[src/rtl/sram_streamer_pkg.sv]
// Shared definitions for the SRAM read streamer.
//   state_t           : controller states (IDLE, ISSUE, DRAIN, FINISH)
//   fifo_count_w()    : bits needed to hold a FIFO occupancy of 0..depth
//   inflight_count_w(): bits needed to count the registered read plus a
//                       latency-deep pipe of outstanding reads (0..latency+1)
package sram_streamer_pkg;

    typedef enum logic [1:0] {
        IDLE   = 2'd0,
        ISSUE  = 2'd1,
        DRAIN  = 2'd2,
        FINISH = 2'd3
    } state_t;

    function automatic int fifo_count_w(input int depth);
        return $clog2(depth + 1);
    endfunction

    function automatic int inflight_count_w(input int latency);
        return $clog2(latency + 2);
    endfunction

endpackage

[src/rtl/sram_stream_fifo.sv]
// Synchronous FIFO holding returned SRAM words (data plus last tag).
// Ports:
//   clka, rstb          : clock, async active-low reset
//   push, push_data     : write one entry
//   pop                 : remove the head entry (ignored when empty)
//   head_data           : current head entry, valid while !empty
//   count, full, empty  : occupancy status
module sram_stream_fifo
    import sram_streamer_pkg::*;
#(
    parameter int WIDTH = 9,
    parameter int DEPTH = 4
) (
    input  logic                           clka,
    input  logic                           rstb,
    input  logic                           push,
    input  logic [WIDTH-1:0]               push_data,
    input  logic                           pop,
    output logic [WIDTH-1:0]               head_data,
    output logic [fifo_count_w(DEPTH)-1:0] count,
    output logic                           full,
    output logic                           empty
);

    localparam int CW = fifo_count_w(DEPTH);
    localparam int PW = $clog2(DEPTH);

    logic [WIDTH-1:0] mem [DEPTH];
    logic [PW-1:0]    wr_ptr;
    logic [PW-1:0]    rd_ptr;
    logic             do_push;
    logic             do_pop;

    assign empty     = (count == '0);
    assign full      = (count == CW'(DEPTH));
    assign do_pop    = pop && !empty;
    assign do_push   = push && (!full || do_pop);
    assign head_data = mem[rd_ptr];

    always_ff @(posedge clka or negedge rstb) begin
        if (!rstb) begin
            for (int i = 0; i < DEPTH; i++) begin
                mem[i] <= '0;
            end
            wr_ptr <= '0;
            rd_ptr <= '0;
            count  <= '0;
        end else begin
            if (do_push) begin
                mem[wr_ptr] <= push_data;
                wr_ptr      <= wr_ptr + PW'(1);
            end
            if (do_pop) begin
                rd_ptr <= rd_ptr + PW'(1);
            end
            case ({do_push, do_pop})
                2'b10:   count <= count + CW'(1);
                2'b01:   count <= count - CW'(1);
                default: count <= count;
            endcase
        end
    end

    // The issue credit in the streamer must make this unreachable.
    a_no_overflow: assert property (@(posedge clka) disable iff (!rstb)
        !(push && full && !pop));

endmodule

[src/rtl/sram_read_streamer.sv]
// Walks an address range on the SRAM read port and presents the returned
// words as a valid/ready stream. Reads are only issued when the FIFO is
// guaranteed room for them, so consumer stalls never lose a word.
// Ports:
//   clka, rstb                  : clock, async active-low reset
//   start, base_addr, num_words : transfer request (sampled in IDLE)
//   busy, done                  : transfer status, done is a 1-cycle pulse
//   sram_enb, sram_addrb        : SRAM read request (registered)
//   sram_doutb                  : SRAM read data, READ_LATENCY after sram_enb
//   m_valid, m_data, m_last     : stream output (FIFO head)
//   m_ready                     : stream consumer ready
//
// state  | meaning
// IDLE   | waiting for start
// ISSUE  | issuing reads while credit and remaining words allow
// DRAIN  | all reads issued, waiting for the last beat to be accepted
// FINISH | done pulse, back to IDLE next cycle
module sram_read_streamer
    import sram_streamer_pkg::*;
#(
    parameter int DATA_WIDTH   = 8,
    parameter int ADDR_WIDTH   = 8,
    parameter int BUFFER_DEPTH = 128,
    parameter int READ_LATENCY = 1,
    parameter int FIFO_DEPTH   = 4
) (
    input  logic                  clka,
    input  logic                  rstb,
    input  logic                  start,
    input  logic [ADDR_WIDTH-1:0] base_addr,
    input  logic [ADDR_WIDTH:0]   num_words,
    output logic                  busy,
    output logic                  done,
    output logic                  sram_enb,
    output logic [ADDR_WIDTH-1:0] sram_addrb,
    input  logic [DATA_WIDTH-1:0] sram_doutb,
    output logic                  m_valid,
    output logic [DATA_WIDTH-1:0] m_data,
    output logic                  m_last,
    input  logic                  m_ready
);

    localparam int FCW = fifo_count_w(FIFO_DEPTH);
    localparam int IFW = inflight_count_w(READ_LATENCY);
    localparam logic [ADDR_WIDTH:0] ONE_WORD = (ADDR_WIDTH + 1)'(1);

    state_t                  state;
    logic [ADDR_WIDTH-1:0]   addr_ptr;
    logic [ADDR_WIDTH:0]     remaining;
    logic                    enb_last;
    logic [READ_LATENCY-1:0] pipe_vld;
    logic [READ_LATENCY-1:0] pipe_last;

    logic [FCW-1:0]          fifo_count;
    logic                    fifo_full;
    logic                    fifo_empty;
    logic [DATA_WIDTH:0]     fifo_head;
    logic                    pop;
    logic                    head_last;
    logic [IFW-1:0]          inflight_count;
    logic                    credit_ok;
    logic [ADDR_WIDTH-1:0]   base_cap;

    function automatic logic [ADDR_WIDTH-1:0] next_addr(input logic [ADDR_WIDTH-1:0] a);
        return (32'(a) == 32'(BUFFER_DEPTH - 1)) ? '0 : a + ADDR_WIDTH'(1);
    endfunction

    assign base_cap = (32'(base_addr) >= 32'(BUFFER_DEPTH)) ? '0 : base_addr;

    // Outstanding reads: the one on the SRAM port now plus the latency pipe.
    always_comb begin
        inflight_count = IFW'(sram_enb);
        for (int i = 0; i < READ_LATENCY; i++) begin
            inflight_count = inflight_count + IFW'(pipe_vld[i]);
        end
    end

    // A pop in this cycle earns no credit; keeps the FIFO bound simple.
    assign credit_ok = !fifo_full &&
        ((32'(fifo_count) + 32'(inflight_count)) < 32'(FIFO_DEPTH));

    assign m_valid   = !fifo_empty;
    assign m_data    = fifo_head[DATA_WIDTH-1:0];
    assign head_last = fifo_head[DATA_WIDTH];
    assign m_last    = m_valid && head_last;
    assign pop       = m_valid && m_ready;

    always_ff @(posedge clka or negedge rstb) begin
        if (!rstb) begin
            state      <= IDLE;
            busy       <= 1'b0;
            done       <= 1'b0;
            sram_enb   <= 1'b0;
            sram_addrb <= '0;
            addr_ptr   <= '0;
            remaining  <= '0;
            enb_last   <= 1'b0;
        end else begin
            sram_enb <= 1'b0;
            enb_last <= 1'b0;
            done     <= 1'b0;
            case (state)
                IDLE: begin
                    if (start) begin
                        busy <= 1'b1;
                        if (num_words == '0) begin
                            state <= FINISH;
                            done  <= 1'b1;
                        end else begin
                            // FIFO is empty here, so the first read goes out at once.
                            state      <= ISSUE;
                            sram_enb   <= 1'b1;
                            sram_addrb <= base_cap;
                            addr_ptr   <= next_addr(base_cap);
                            remaining  <= num_words - ONE_WORD;
                            enb_last   <= (num_words == ONE_WORD);
                        end
                    end
                end
                ISSUE: begin
                    // remaining excludes the read currently on the port.
                    if (remaining == '0) begin
                        state <= DRAIN;
                    end else if (credit_ok) begin
                        sram_enb   <= 1'b1;
                        sram_addrb <= addr_ptr;
                        addr_ptr   <= next_addr(addr_ptr);
                        remaining  <= remaining - ONE_WORD;
                        enb_last   <= (remaining == ONE_WORD);
                    end
                end
                DRAIN: begin
                    if (pop && head_last) begin
                        state <= FINISH;
                        done  <= 1'b1;
                    end
                end
                FINISH: begin
                    state <= IDLE;
                    busy  <= 1'b0;
                end
                default: state <= IDLE;
            endcase
        end
    end

    always_ff @(posedge clka or negedge rstb) begin
        if (!rstb) begin
            pipe_vld  <= '0;
            pipe_last <= '0;
        end else begin
            pipe_vld[0]  <= sram_enb;
            pipe_last[0] <= sram_enb && enb_last;
            for (int i = 1; i < READ_LATENCY; i++) begin
                pipe_vld[i]  <= pipe_vld[i-1];
                pipe_last[i] <= pipe_last[i-1];
            end
        end
    end

    sram_stream_fifo #(
        .WIDTH (DATA_WIDTH + 1),
        .DEPTH (FIFO_DEPTH)
    ) u_fifo (
        .clka      (clka),
        .rstb      (rstb),
        .push      (pipe_vld[READ_LATENCY-1]),
        .push_data ({pipe_last[READ_LATENCY-1], sram_doutb}),
        .pop       (pop),
        .head_data (fifo_head),
        .count     (fifo_count),
        .full      (fifo_full),
        .empty     (fifo_empty)
    );

endmodule

[config.mk]
export PLATFORM = ihp-sg13g2
export DESIGN_NAME = sram_read_streamer
export DESIGN_NICKNAME = d
export VERILOG_FILES = /design/src/rtl/sram_streamer_pkg.sv /design/src/rtl/sram_stream_fifo.sv /design/src/rtl/sram_read_streamer.sv
export SDC_FILE = /design/constraint.sdc
export NUM_CORES = 1
export LEC_CHECK = 0
export BUFFER_PORTS_ARGS = -buffer_cell sg13g2_buf_4
export CAP_MARGIN = 20
export CORE_ASPECT_RATIO = 1.4
export CORE_MARGIN = 20
export CORE_UTILIZATION = 63
export CTS_BUF_LIST = sg13g2_buf_4 sg13g2_buf_8
export DETAILED_ROUTE_END_ITERATION = 12
export PLACE_DENSITY = 0.87
export SYNTH_ARGS = -nofsm -noshare
export SYNTH_HDL_FRONTEND = slang
export SYNTH_SLANG_ARGS = --single-unit
[constraint.sdc]
create_clock -name clka -period 3.49 [get_ports clka]
set_input_delay 0.5235 -clock clka [delete_from_list [all_inputs] [get_ports clka]]
set_output_delay 0.5235 -clock clka [all_outputs]
set_load 0.03 [all_outputs]
==> out/results.tsv, run 1 <==
metric	value	unit
chain of cells forming the critical path	buf_1 -> mux4_1 -> buf_4	
Critical Path End Type	output pin	
synthesized net count	419	
Hold Path Origin	sram_enb	
Storage cell area	3720	um2
post-CTS resize count	0	
final worst path period need	1.91	ns
Post-synth top cells	76 x sg13g2_dfrbpq_1, 45 x sg13g2_mux2_1, 27 x sg13g2_o21ai_1, 22 x sg13g2_a21oi_1, 21 x sg13g2_nor2_1	
instance count after placement with tap cells included	443	
remaining antenna violation count	0	
slew margin rel.	78.7	%
I/O Pins	50	
pins over their fanout limit	1	
setup clock skew after layout	0.00370	ns
portion of synthesized cell area occupied by the leading cell type	50.2	%
setup-violating endpoint count in the final report	0	
static leakage	247	nW
Fill cells	467	
type of the worst setup path	reg2out	
y dimension of the die	168	um
largest incremental delay on the critical path	0.37	ns
n_taps	0	
final number of hold-violating endpoints	0	
outcome	finished with violations	
synthesized cell area	7420	um2
core region area	11400	um2
leading post-synthesis cells by cell area	sg13g2_dfrbpq_1 50%, sg13g2_mux2_1 11%, sg13g2_mux4_1 4.6%	
sequential cell area fraction in the yosys report	50.2	%
horizontal extent of the die	132	um
total of flip-flops plus latches after synthesis	76	
clk sink count	76	
main flop type after synthesis	sg13g2_dfrbpq_1	
kind of start point of the critical path	flop	
f_max	525	MHz
wire length of the first global-routing pass	21200	um
post-detailed-placement half-perimeter wirelength	9990	um
critical path arrival	1.38	ns
Hold-fix buffers, CTS	0	
count of buffers added by post-CTS timing repair for setup	0	
highest net fanout along the worst path	8	
per-cell routed wire length	27.8	um
total power draw	3.80	mW
synth-to-layout area growth	14.1	%
Crit-path slowest cell	sg13g2_buf_1	
worst-margin pin slew	0.534	ns
clock-pin slew of the registers on the worst-case setup and hold paths	0.03	ns
max-cap violations	0	
number of vias in the routed layout	3197	
Max rail drop VDD	3.08	mV
R2R Path Start	u_fifo.count[0]	
violated checks	max-fanout violations	
Post-Synthesis Mean Instance Area	19.0	um2
Via-to-Cell Ratio	6.89	
post-synth cell types	36	
fin crit share	54.6	%
number of instances in the synthesized netlist	390	
routability-driven placement congestion ratio	0.522	
row count	33	
total routed wirelength	12900	um
synth warn	1	
area of the multi-input gates	3280	um2
worst setup path startpoint	u_fifo.rd_ptr[0]	
clock tree from TritonCTS	done	
cell with the most instances after synthesis	sg13g2_dfrbpq_1	
diode count	0	
area of the die	22200	um2
utilization of the core after routing	74.4	%
share of post-route cells with drive strength above 1	15.7	%
Pwr per Cell Area	448	nW/um2
setup TNS after final layout	0	ns
Clk Tree Root Cell	sg13g2_buf_4	
level count of the clock H-tree	4	
Post-Route Hold Slack	0.264	ns
DRC marker count from the first detailed-route iteration	173	
# nets final	491	
final max-slew violation count	0	
Port Buf Inserts	49	
clock latency of the later-clocked register in the worst-skew pair	0.33	ns
combined global-route utilization of all metal layers	8.46	%
antenna violations before repair	0	
Longest Clk Path Bufs	2	
Worst Path Required	2.97	ns
total overflow reported by the global router	0	
Initial DRT Pass Iterations	5	
number of global-route vias before repair	3217	
maximum number of pins on one net before global-route repair	17	
setup repair after global routing missed its margin	false	
number of design rule violations left after detail routing	0	
leading area contributor after synthesis	sg13g2_dfrbpq_1	
number of standard cells in the layout, taps in and fillers out	464	
number of buffers created by CTS	17	
Hold/Removal Path Class	reg2reg	
starting utilization of the core area	65.2	%
-- path summary, 6_finish.rpt --
path	end	slack, ns	cells past startpoint
min reg2reg	pipe_vld	0.26	0
max	m_data[7]	1.58	3
min in group asynchronous	sram_addrb[4]	0.40	1
max reg2reg	sram_addrb[5]	1.77	7
min	pipe_vld	0.26	0
max in group asynchronous	u_fifo.mem[18]	2.15	5
-- layout make-up --
class	instances	area share (%)
clock buffers	17	4.63
clock inverters	4	0.257
inverters	18	1.22
multi-input cells	267	38.7
flip-flops and latches	76	44.0
repair buffers	82	11.2
-- through the flow --
step	instance area [um2]	setup WS [ns]
6_report	8470	1.58
5_1_grt	8470	1.48
4_1_cts	8470	1.56
2_1_floorplan	7420	2.04
3_3_place_gp	8050	1.76
3_5_place_dp	8050	1.73
-- power breakdown --
part | total (mW) | switching [mW] | internal (mW)
Clock | 0.571 | 0.223 | 0.348
Sequential | 1.89 | 0.184 | 1.71
Combinational | 1.33 | 0.625 | 0.705
-- critical path: cells and delay by family (launching register included) --
kind                   cells  cell delay, ns
flip-flops                 1            0.24
multiplexers               1            0.34
buffers and inverters      2            0.47
-- registers in the layout, indices dropped and copies added (netlist names) --
name           flops
addr_ptr           8
u_fifo.count       3
remaining          9
pipe_vld           1
sram_addrb         8
pipe_last          1
u_fifo.wr_ptr      2
sram_enb           1
done               1
busy               1
u_fifo.mem        36
state              2
u_fifo.rd_ptr      2
enb_last           1
-- cell usage in the layout, fill, tap and decap left out, drive strengths merged --
cell    synthesis  final
buf            29     99
dfrbpq         76     76
mux2           45     45
o21ai          27     27
a21oi          22     22
inv            18     22
nor2           21     21
nand2          21     21
nand3          18     18
nor2b          15     15
a22oi          13     13
nor3           12     12
mux4            9      9
and2            8      8
xnor2           8      8
and4            7      7
nand4           6      6
a21o            6      6
xor2            5      5
nor4            5      5
or2             4      4
nand2b          4      4
a221oi          3      3
or4             2      2
or3             2      2
and3            2      2
nand3b          2      2
-- per-layer routing --
layer   vias to the layer above  GRT usage [%]  routed length (um)
Metal5                        -              0                   0
Metal4                        0          0.212                 652
Metal3                      119           11.6                5110
Metal2                     1470           23.6                7120
Metal1                     1608              -                   -
-- kinds of logic (layout without fill, tap and decap cells) --
kind of cell / count (synthesis) / after routing / share of synthesized area (%)
buffers and inverters: 47 / 121 / 5.70
flip-flops: 76 / 76 / 50.2
AO/OA/AOI/OAI: 71 / 71 / 9.53
XOR/XNOR: 13 / 13 / 2.54
AND/OR/NAND/NOR: 129 / 129 / 16.5
multiplexers: 54 / 54 / 15.6
Note: power is estimated with default switching activity, not from simulation.
==> inputs of run 2 (changes only) <==
--- a/config.mk
+++ b/config.mk
@@ -9,10 +9,10 @@
 export CAP_MARGIN = 20
 export CORE_ASPECT_RATIO = 1.4
 export CORE_MARGIN = 20
-export CORE_UTILIZATION = 63
+export CORE_UTILIZATION = 54
 export CTS_BUF_LIST = sg13g2_buf_4 sg13g2_buf_8
 export DETAILED_ROUTE_END_ITERATION = 12
-export PLACE_DENSITY = 0.87
+export PLACE_DENSITY = 0.79
 export SYNTH_ARGS = -nofsm -noshare
 export SYNTH_HDL_FRONTEND = slang
 export SYNTH_SLANG_ARGS = --single-unit
==> constraint.sdc (replaced) <==
create_clock -name clka -period 1.7 [get_ports clka]
set_input_delay 0.255 -clock clka [delete_from_list [all_inputs] [get_ports clka]]
set_output_delay 0.255 -clock clka [all_outputs]
set_load 0.03 [all_outputs]
==> out/results.tsv, run 2 (synthesis gave the netlist of run 1 again) <==
metric	value	unit
number of global-route vias before repair	3294	
clock tree from TritonCTS	done	
antenna violations before repair	0	
number of buffers created by CTS	17	
final number of hold-violating endpoints	0	
Metal4 routed wirelength	589	um
Reg2Reg Depth	7	
synth-to-layout area growth	15.0	%
setup-violating endpoint count in the final report	0	
instance count after placement with tap cells included	451	
fin crit share	85.5	%
slew margin rel.	89.4	%
I/O Pins	50	
post-CTS resize count	0	
clock-pin slew of the registers on the worst-case setup and hold paths	0.03	ns
Max rail drop VDD	10.2	mV
static leakage	341	nW
critical path arrival	1.68	ns
diode count	0	
Longest Clk Path Bufs	2	
n_taps	0	
Port Buf Inserts	49	
largest incremental delay on the critical path	0.23	ns
Pwr per Cell Area	915	nW/um2
setup clock skew after layout	0.00638	ns
Hold-fix buffers, CTS	0	
Clk Tree Root Cell	sg13g2_buf_4	
chain of cells forming the critical path	or2_1 -> a221oi_1 -> buf_1 -> buf_1 -> and2_1 -> nand4_1 -> and3_1	
number of standard cells in the layout, taps in and fillers out	472	
Post-Route Hold Slack	0.125	ns
f_max	688	MHz
total routed wirelength	12900	um
clk sink count	76	
number of design rule violations left after detail routing	0	
Worst path top cell family by delay	simple AND/OR/NAND/NOR gates	
Critical Path End Type	flop	
routability-driven placement congestion ratio	0.522	
register bank with the most flops	u_fifo.mem	
DRC marker count from the first detailed-route iteration	217	
registers with the highest flip-flop counts	u_fifo.mem x36, remaining x9	
highest net fanout along the worst path	8	
Via-to-Cell Ratio	6.73	
share of post-route cells with drive strength above 1	16.1	%
type of the worst setup path	reg2reg	
pins over their fanout limit	1	
post-detailed-placement half-perimeter wirelength	10100	um
wire length of the first global-routing pass	21200	um
Metal2 routed wirelength after detailed routing	7010	um
setup repair after global routing missed its margin	false	
Crit-path slowest cell	sg13g2_dfrbpq_1	
final worst path period need	1.45	ns
Worst Path Required	1.92	ns
highest-count cells in the layout ignoring fill and taps	76 x sg13g2_dfrbpq_1, 51 x sg13g2_buf_4, 45 x sg13g2_mux2_1	
worst-case setup margin in the final layout	0.246	ns
# nets final	499	
horizontal extent of the die	139	um
Levels on crit path	7	
violated checks	max-fanout violations	
row count	35	
kind of start point of the critical path	flop	
Worst R2R End	addr_ptr[4]	
core region area	13100	um2
count of buffers added by post-CTS timing repair for setup	0	
Worst R2R Setup Slack	0.25	ns
Metal3 layer wire length in the routed design	5290	um
Critical Path Most Common Cell	sg13g2_buf_1	
combined global-route utilization of all metal layers	7.53	%
Fill cells	635	
Initial DRT Pass Iterations	4	
final max-slew violation count	0	
outcome	finished with violations	
level count of the clock H-tree	4	
clock latency of the later-clocked register in the worst-skew pair	0.33	ns
utilization of the core after routing	65.3	%
total overflow reported by the global router	0	
most common library cell in the layout ignoring fill and taps	sg13g2_dfrbpq_1	
area of the die	24900	um2
per-cell routed wire length	27.3	um
max-cap violations	0	
setup TNS after final layout	0	ns
maximum number of pins on one net before global-route repair	17	
worst setup timing slack at the placement stage	0.227	ns
max FFs per register	36	
remaining antenna violation count	0	
worst-margin pin slew	0.267	ns
combined buffer and inverter count along the critical path	2	
R2R Path Start	u_fifo.count[0]	
Hold/Removal Path Class	in2async	
number of vias in the routed layout	3175	
starting utilization of the core area	56.7	%
y dimension of the die	179	um
[run 2: how the worst max path moves through the flow]
stage / startpoint / end / slack [ns]
floorplan: sram_enb / sram_addrb[0] / 0.52
global placement: num_words[5] / sram_addrb[3] / 0.27
detailed placement: num_words[4] / sram_addrb[2] / 0.23
CTS: u_fifo.count[0] / addr_ptr[4] / 0.28
global route: u_fifo.count[0] / addr_ptr[5] / 0.16
finish: u_fifo.count[0] / addr_ptr[4] / 0.25
[run 2: per-stage QoR]
step | area [um2] | total power, mW
after detailed placement | 8120 | 6.67
final | 8540 | 7.81
after global placement | 8120 | 6.59
after global routing | 8540 | 8.19
after floorplan | 7420 | 5.90
after CTS | 8540 | 7.86
[run 2: final cells by class]
| type | instances | area [um2] | share of cell area [%] |
|---|---|---|---|
| Clock inverter | 4 | 21.8 | 0.255 |
| Clock buffer | 17 | 392 | 4.59 |
| Multi-Input combinational cell | 267 | 3280 | 38.4 |
| Timing Repair Buffer | 90 | 1020 | 11.9 |
| Inverter | 18 | 103 | 1.21 |
| Sequential cell | 76 | 3720 | 43.6 |
[run 2: worst register-to-register path, stage by stage (launching register included)]
cell             delay (ns)
sg13g2_dfrbpq_1        0.23
sg13g2_or2_1           0.13
sg13g2_a221oi_1        0.17
sg13g2_buf_1           0.17
sg13g2_buf_1           0.15
sg13g2_and2_1          0.18
sg13g2_nand4_1         0.19
sg13g2_and3_1          0.13
[run 2: report_power, final]
part,switching [mW],internal (mW),total [mW]
logic,1.27,1.47,2.74
clock network,0.454,0.715,1.17
registers,0.389,3.51,3.90
total,2.11,5.70,7.81
[run 2: per-layer routing]
layer	vias up	part of all wire (%)	track usage, %
Metal1	1624	-	-
Metal3	105	41	10.9
Metal4	0	4.6	0.0764
Metal2	1446	54	20.5
Metal5	-	0	0
==> inputs of run 3 (changes only) <==
--- a/config.mk
+++ b/config.mk
@@ -7,8 +7,6 @@
 export LEC_CHECK = 0
 export BUFFER_PORTS_ARGS = -buffer_cell sg13g2_buf_4
 export CAP_MARGIN = 20
-export CORE_ASPECT_RATIO = 1.4
-export CORE_MARGIN = 20
 export CORE_UTILIZATION = 54
 export CTS_BUF_LIST = sg13g2_buf_4 sg13g2_buf_8
 export DETAILED_ROUTE_END_ITERATION = 12
==> out/results.tsv, run 3 (synthesis gave the netlist of run 1 again) <==
metric	value	unit
switching portion of total power	27.4	%
final max-slew violation count	0	
combinational fraction of design power	34.9	%
post-CTS resize count	0	
Hold/Removal Path Class	in2reg	
setup clock skew after layout	0.00542	ns
setup TNS after final layout	0	ns
total overflow reported by the global router	0	
worst setup path startpoint	u_fifo.rd_ptr[0]	
total internal power	5.70	mW
Metal4 routed wirelength	321	um
diode count	0	
Max rail drop VDD	12.2	mV
area of the multi-input gates	3280	um2
Longest Clk Path Bufs	2	
Port Buf Inserts	49	
combined global-route utilization of all metal layers	8.23	%
maximum number of pins on one net before global-route repair	17	
slew margin rel.	88.3	%
horizontal extent of the die	152	um
share of post-route cells with drive strength above 1	16.9	%
Sequential Power Share	49.9	%
number of design rule violations left after detail routing	0	
most common library cell in the layout ignoring fill and taps	sg13g2_dfrbpq_1	
row count	30	
clock-pin slew of the registers on the worst-case setup and hold paths	0.04	ns
max-cap violations	0	
Metal3 layer wire length in the routed design	5770	um
I/O Pins	50	
violated checks	max-fanout violations	
routability-driven placement congestion ratio	0.501	
switching pwr	2.15	mW
wire length of the first global-routing pass	22200	um
kind of start point of the critical path	flop	
Initial DRT Pass Iterations	4	
Metal2 routed wirelength after detailed routing	7250	um
area of the die	23200	um2
Storage cell area	3720	um2
worst-margin pin slew	0.293	ns
Worst Path Required	1.44	ns
clock tree from TritonCTS	done	
Critical Path End Type	output pin	
y dimension of the die	152	um
fin crit share	91.2	%
Pwr per Cell Area	919	nW/um2
core region area	13200	um2
total power draw	7.85	mW
level count of the clock H-tree	4	
per-cell routed wire length	28.3	um
static leakage	351	nW
number of global-route vias before repair	3306	
pins over their fanout limit	1	
max FFs per register	36	
setup-violating endpoint count in the final report	0	
proportion of power drawn by the clock network	15.1	%
type of the worst setup path	reg2out	
Via-to-Cell Ratio	6.79	
registers with the highest flip-flop counts	u_fifo.mem x36, remaining x9	
highest-count cells in the layout ignoring fill and taps	76 x sg13g2_dfrbpq_1, 51 x sg13g2_buf_4, 45 x sg13g2_mux2_1	
starting utilization of the core area	56.1	%
clock latency of the later-clocked register in the worst-skew pair	0.33	ns
remaining antenna violation count	0	
antenna violations before repair	0	
number of standard cells in the layout, taps in and fillers out	472	
total routed wirelength	13400	um
number of vias in the routed layout	3204	
Clk Tree Root Cell	sg13g2_buf_4	
n_taps	0	
count of buffers added by post-CTS timing repair for setup	0	
DRC marker count from the first detailed-route iteration	210	
highest net fanout along the worst path	6	
R2R Path Start	u_fifo.count[0]	
clk sink count	76	
critical path arrival	1.30	ns
register bank with the most flops	u_fifo.mem	
final number of hold-violating endpoints	0	
synth-to-layout area growth	15.1	%
final worst path period need	1.55	ns
outcome	finished with violations	
f_max	645	MHz
Hold Path Origin	num_words[8]	
# nets final	499	
post-detailed-placement half-perimeter wirelength	10200	um
Hold-fix buffers, CTS	0	
Fill cells	642	
instance count after placement with tap cells included	451	
setup repair after global routing missed its margin	false	
number of buffers created by CTS	17	
## run 3: cell type report
| class | count | area share [%] |
|---|---|---|
| Inverter | 18 | 1.21 |
| Sequential cell | 76 | 43.6 |
| Timing Repair Buffer | 90 | 12.0 |
| Clock buffer | 17 | 4.59 |
| Multi-Input combinational cell | 267 | 38.4 |
| Clock inverter | 4 | 0.255 |
## run 3: final timing paths
kind / endpoint / slack [ns] / cells after the start
setup / recovery: m_data[0] / 0.15 / 3
hold / removal: remaining[8] / 0.11 / 3
setup reg to reg: remaining[6] / 0.29 / 8
hold reg to reg: pipe_last / 0.27 / 1
max in group asynchronous: state[0] / 1.01 / 3
min in group asynchronous: sram_addrb[2] / 0.13 / 1
## run 3: through the flow
step           area [um2]  utilization, %  hold WS, ns  worst slack (ns)
5_1_grt              8540            64.6       0.0954            0.0389
2_1_floorplan        7420               -        0.249             0.515
4_1_cts              8540            64.6        0.104             0.118
3_3_place_gp         8130            61.5        0.253             0.310
3_5_place_dp         8130            61.5        0.256             0.214
6_report             8540            64.6        0.115             0.149
## run 3: worst max-delay path: stages, from the launching register on
cell and delay (ns):
sg13g2_dfrbpq_1 0.36, sg13g2_buf_2 0.24, sg13g2_mux4_1 0.26, sg13g2_buf_4 0.10
## run 3: layer usage
layer   vias up  part of all wire, %  global-route usage, %
Metal5        -                 0.11                      0
Metal4        2                  2.4                 0.0393
Metal3       84                   43                   11.8
Metal2     1493                   54                   22.5
Metal1     1625                    -                      -
## run 3: power groups by stage
stage	clock [mW]	sequential, mW	combinational (mW)
after detailed placement	0	3.94	2.75
after global placement	0	3.91	2.69
after floorplan	0	3.85	2.05
final	1.19	3.92	2.74
after global routing	1.28	4.00	3.01
after CTS	1.20	3.92	2.76
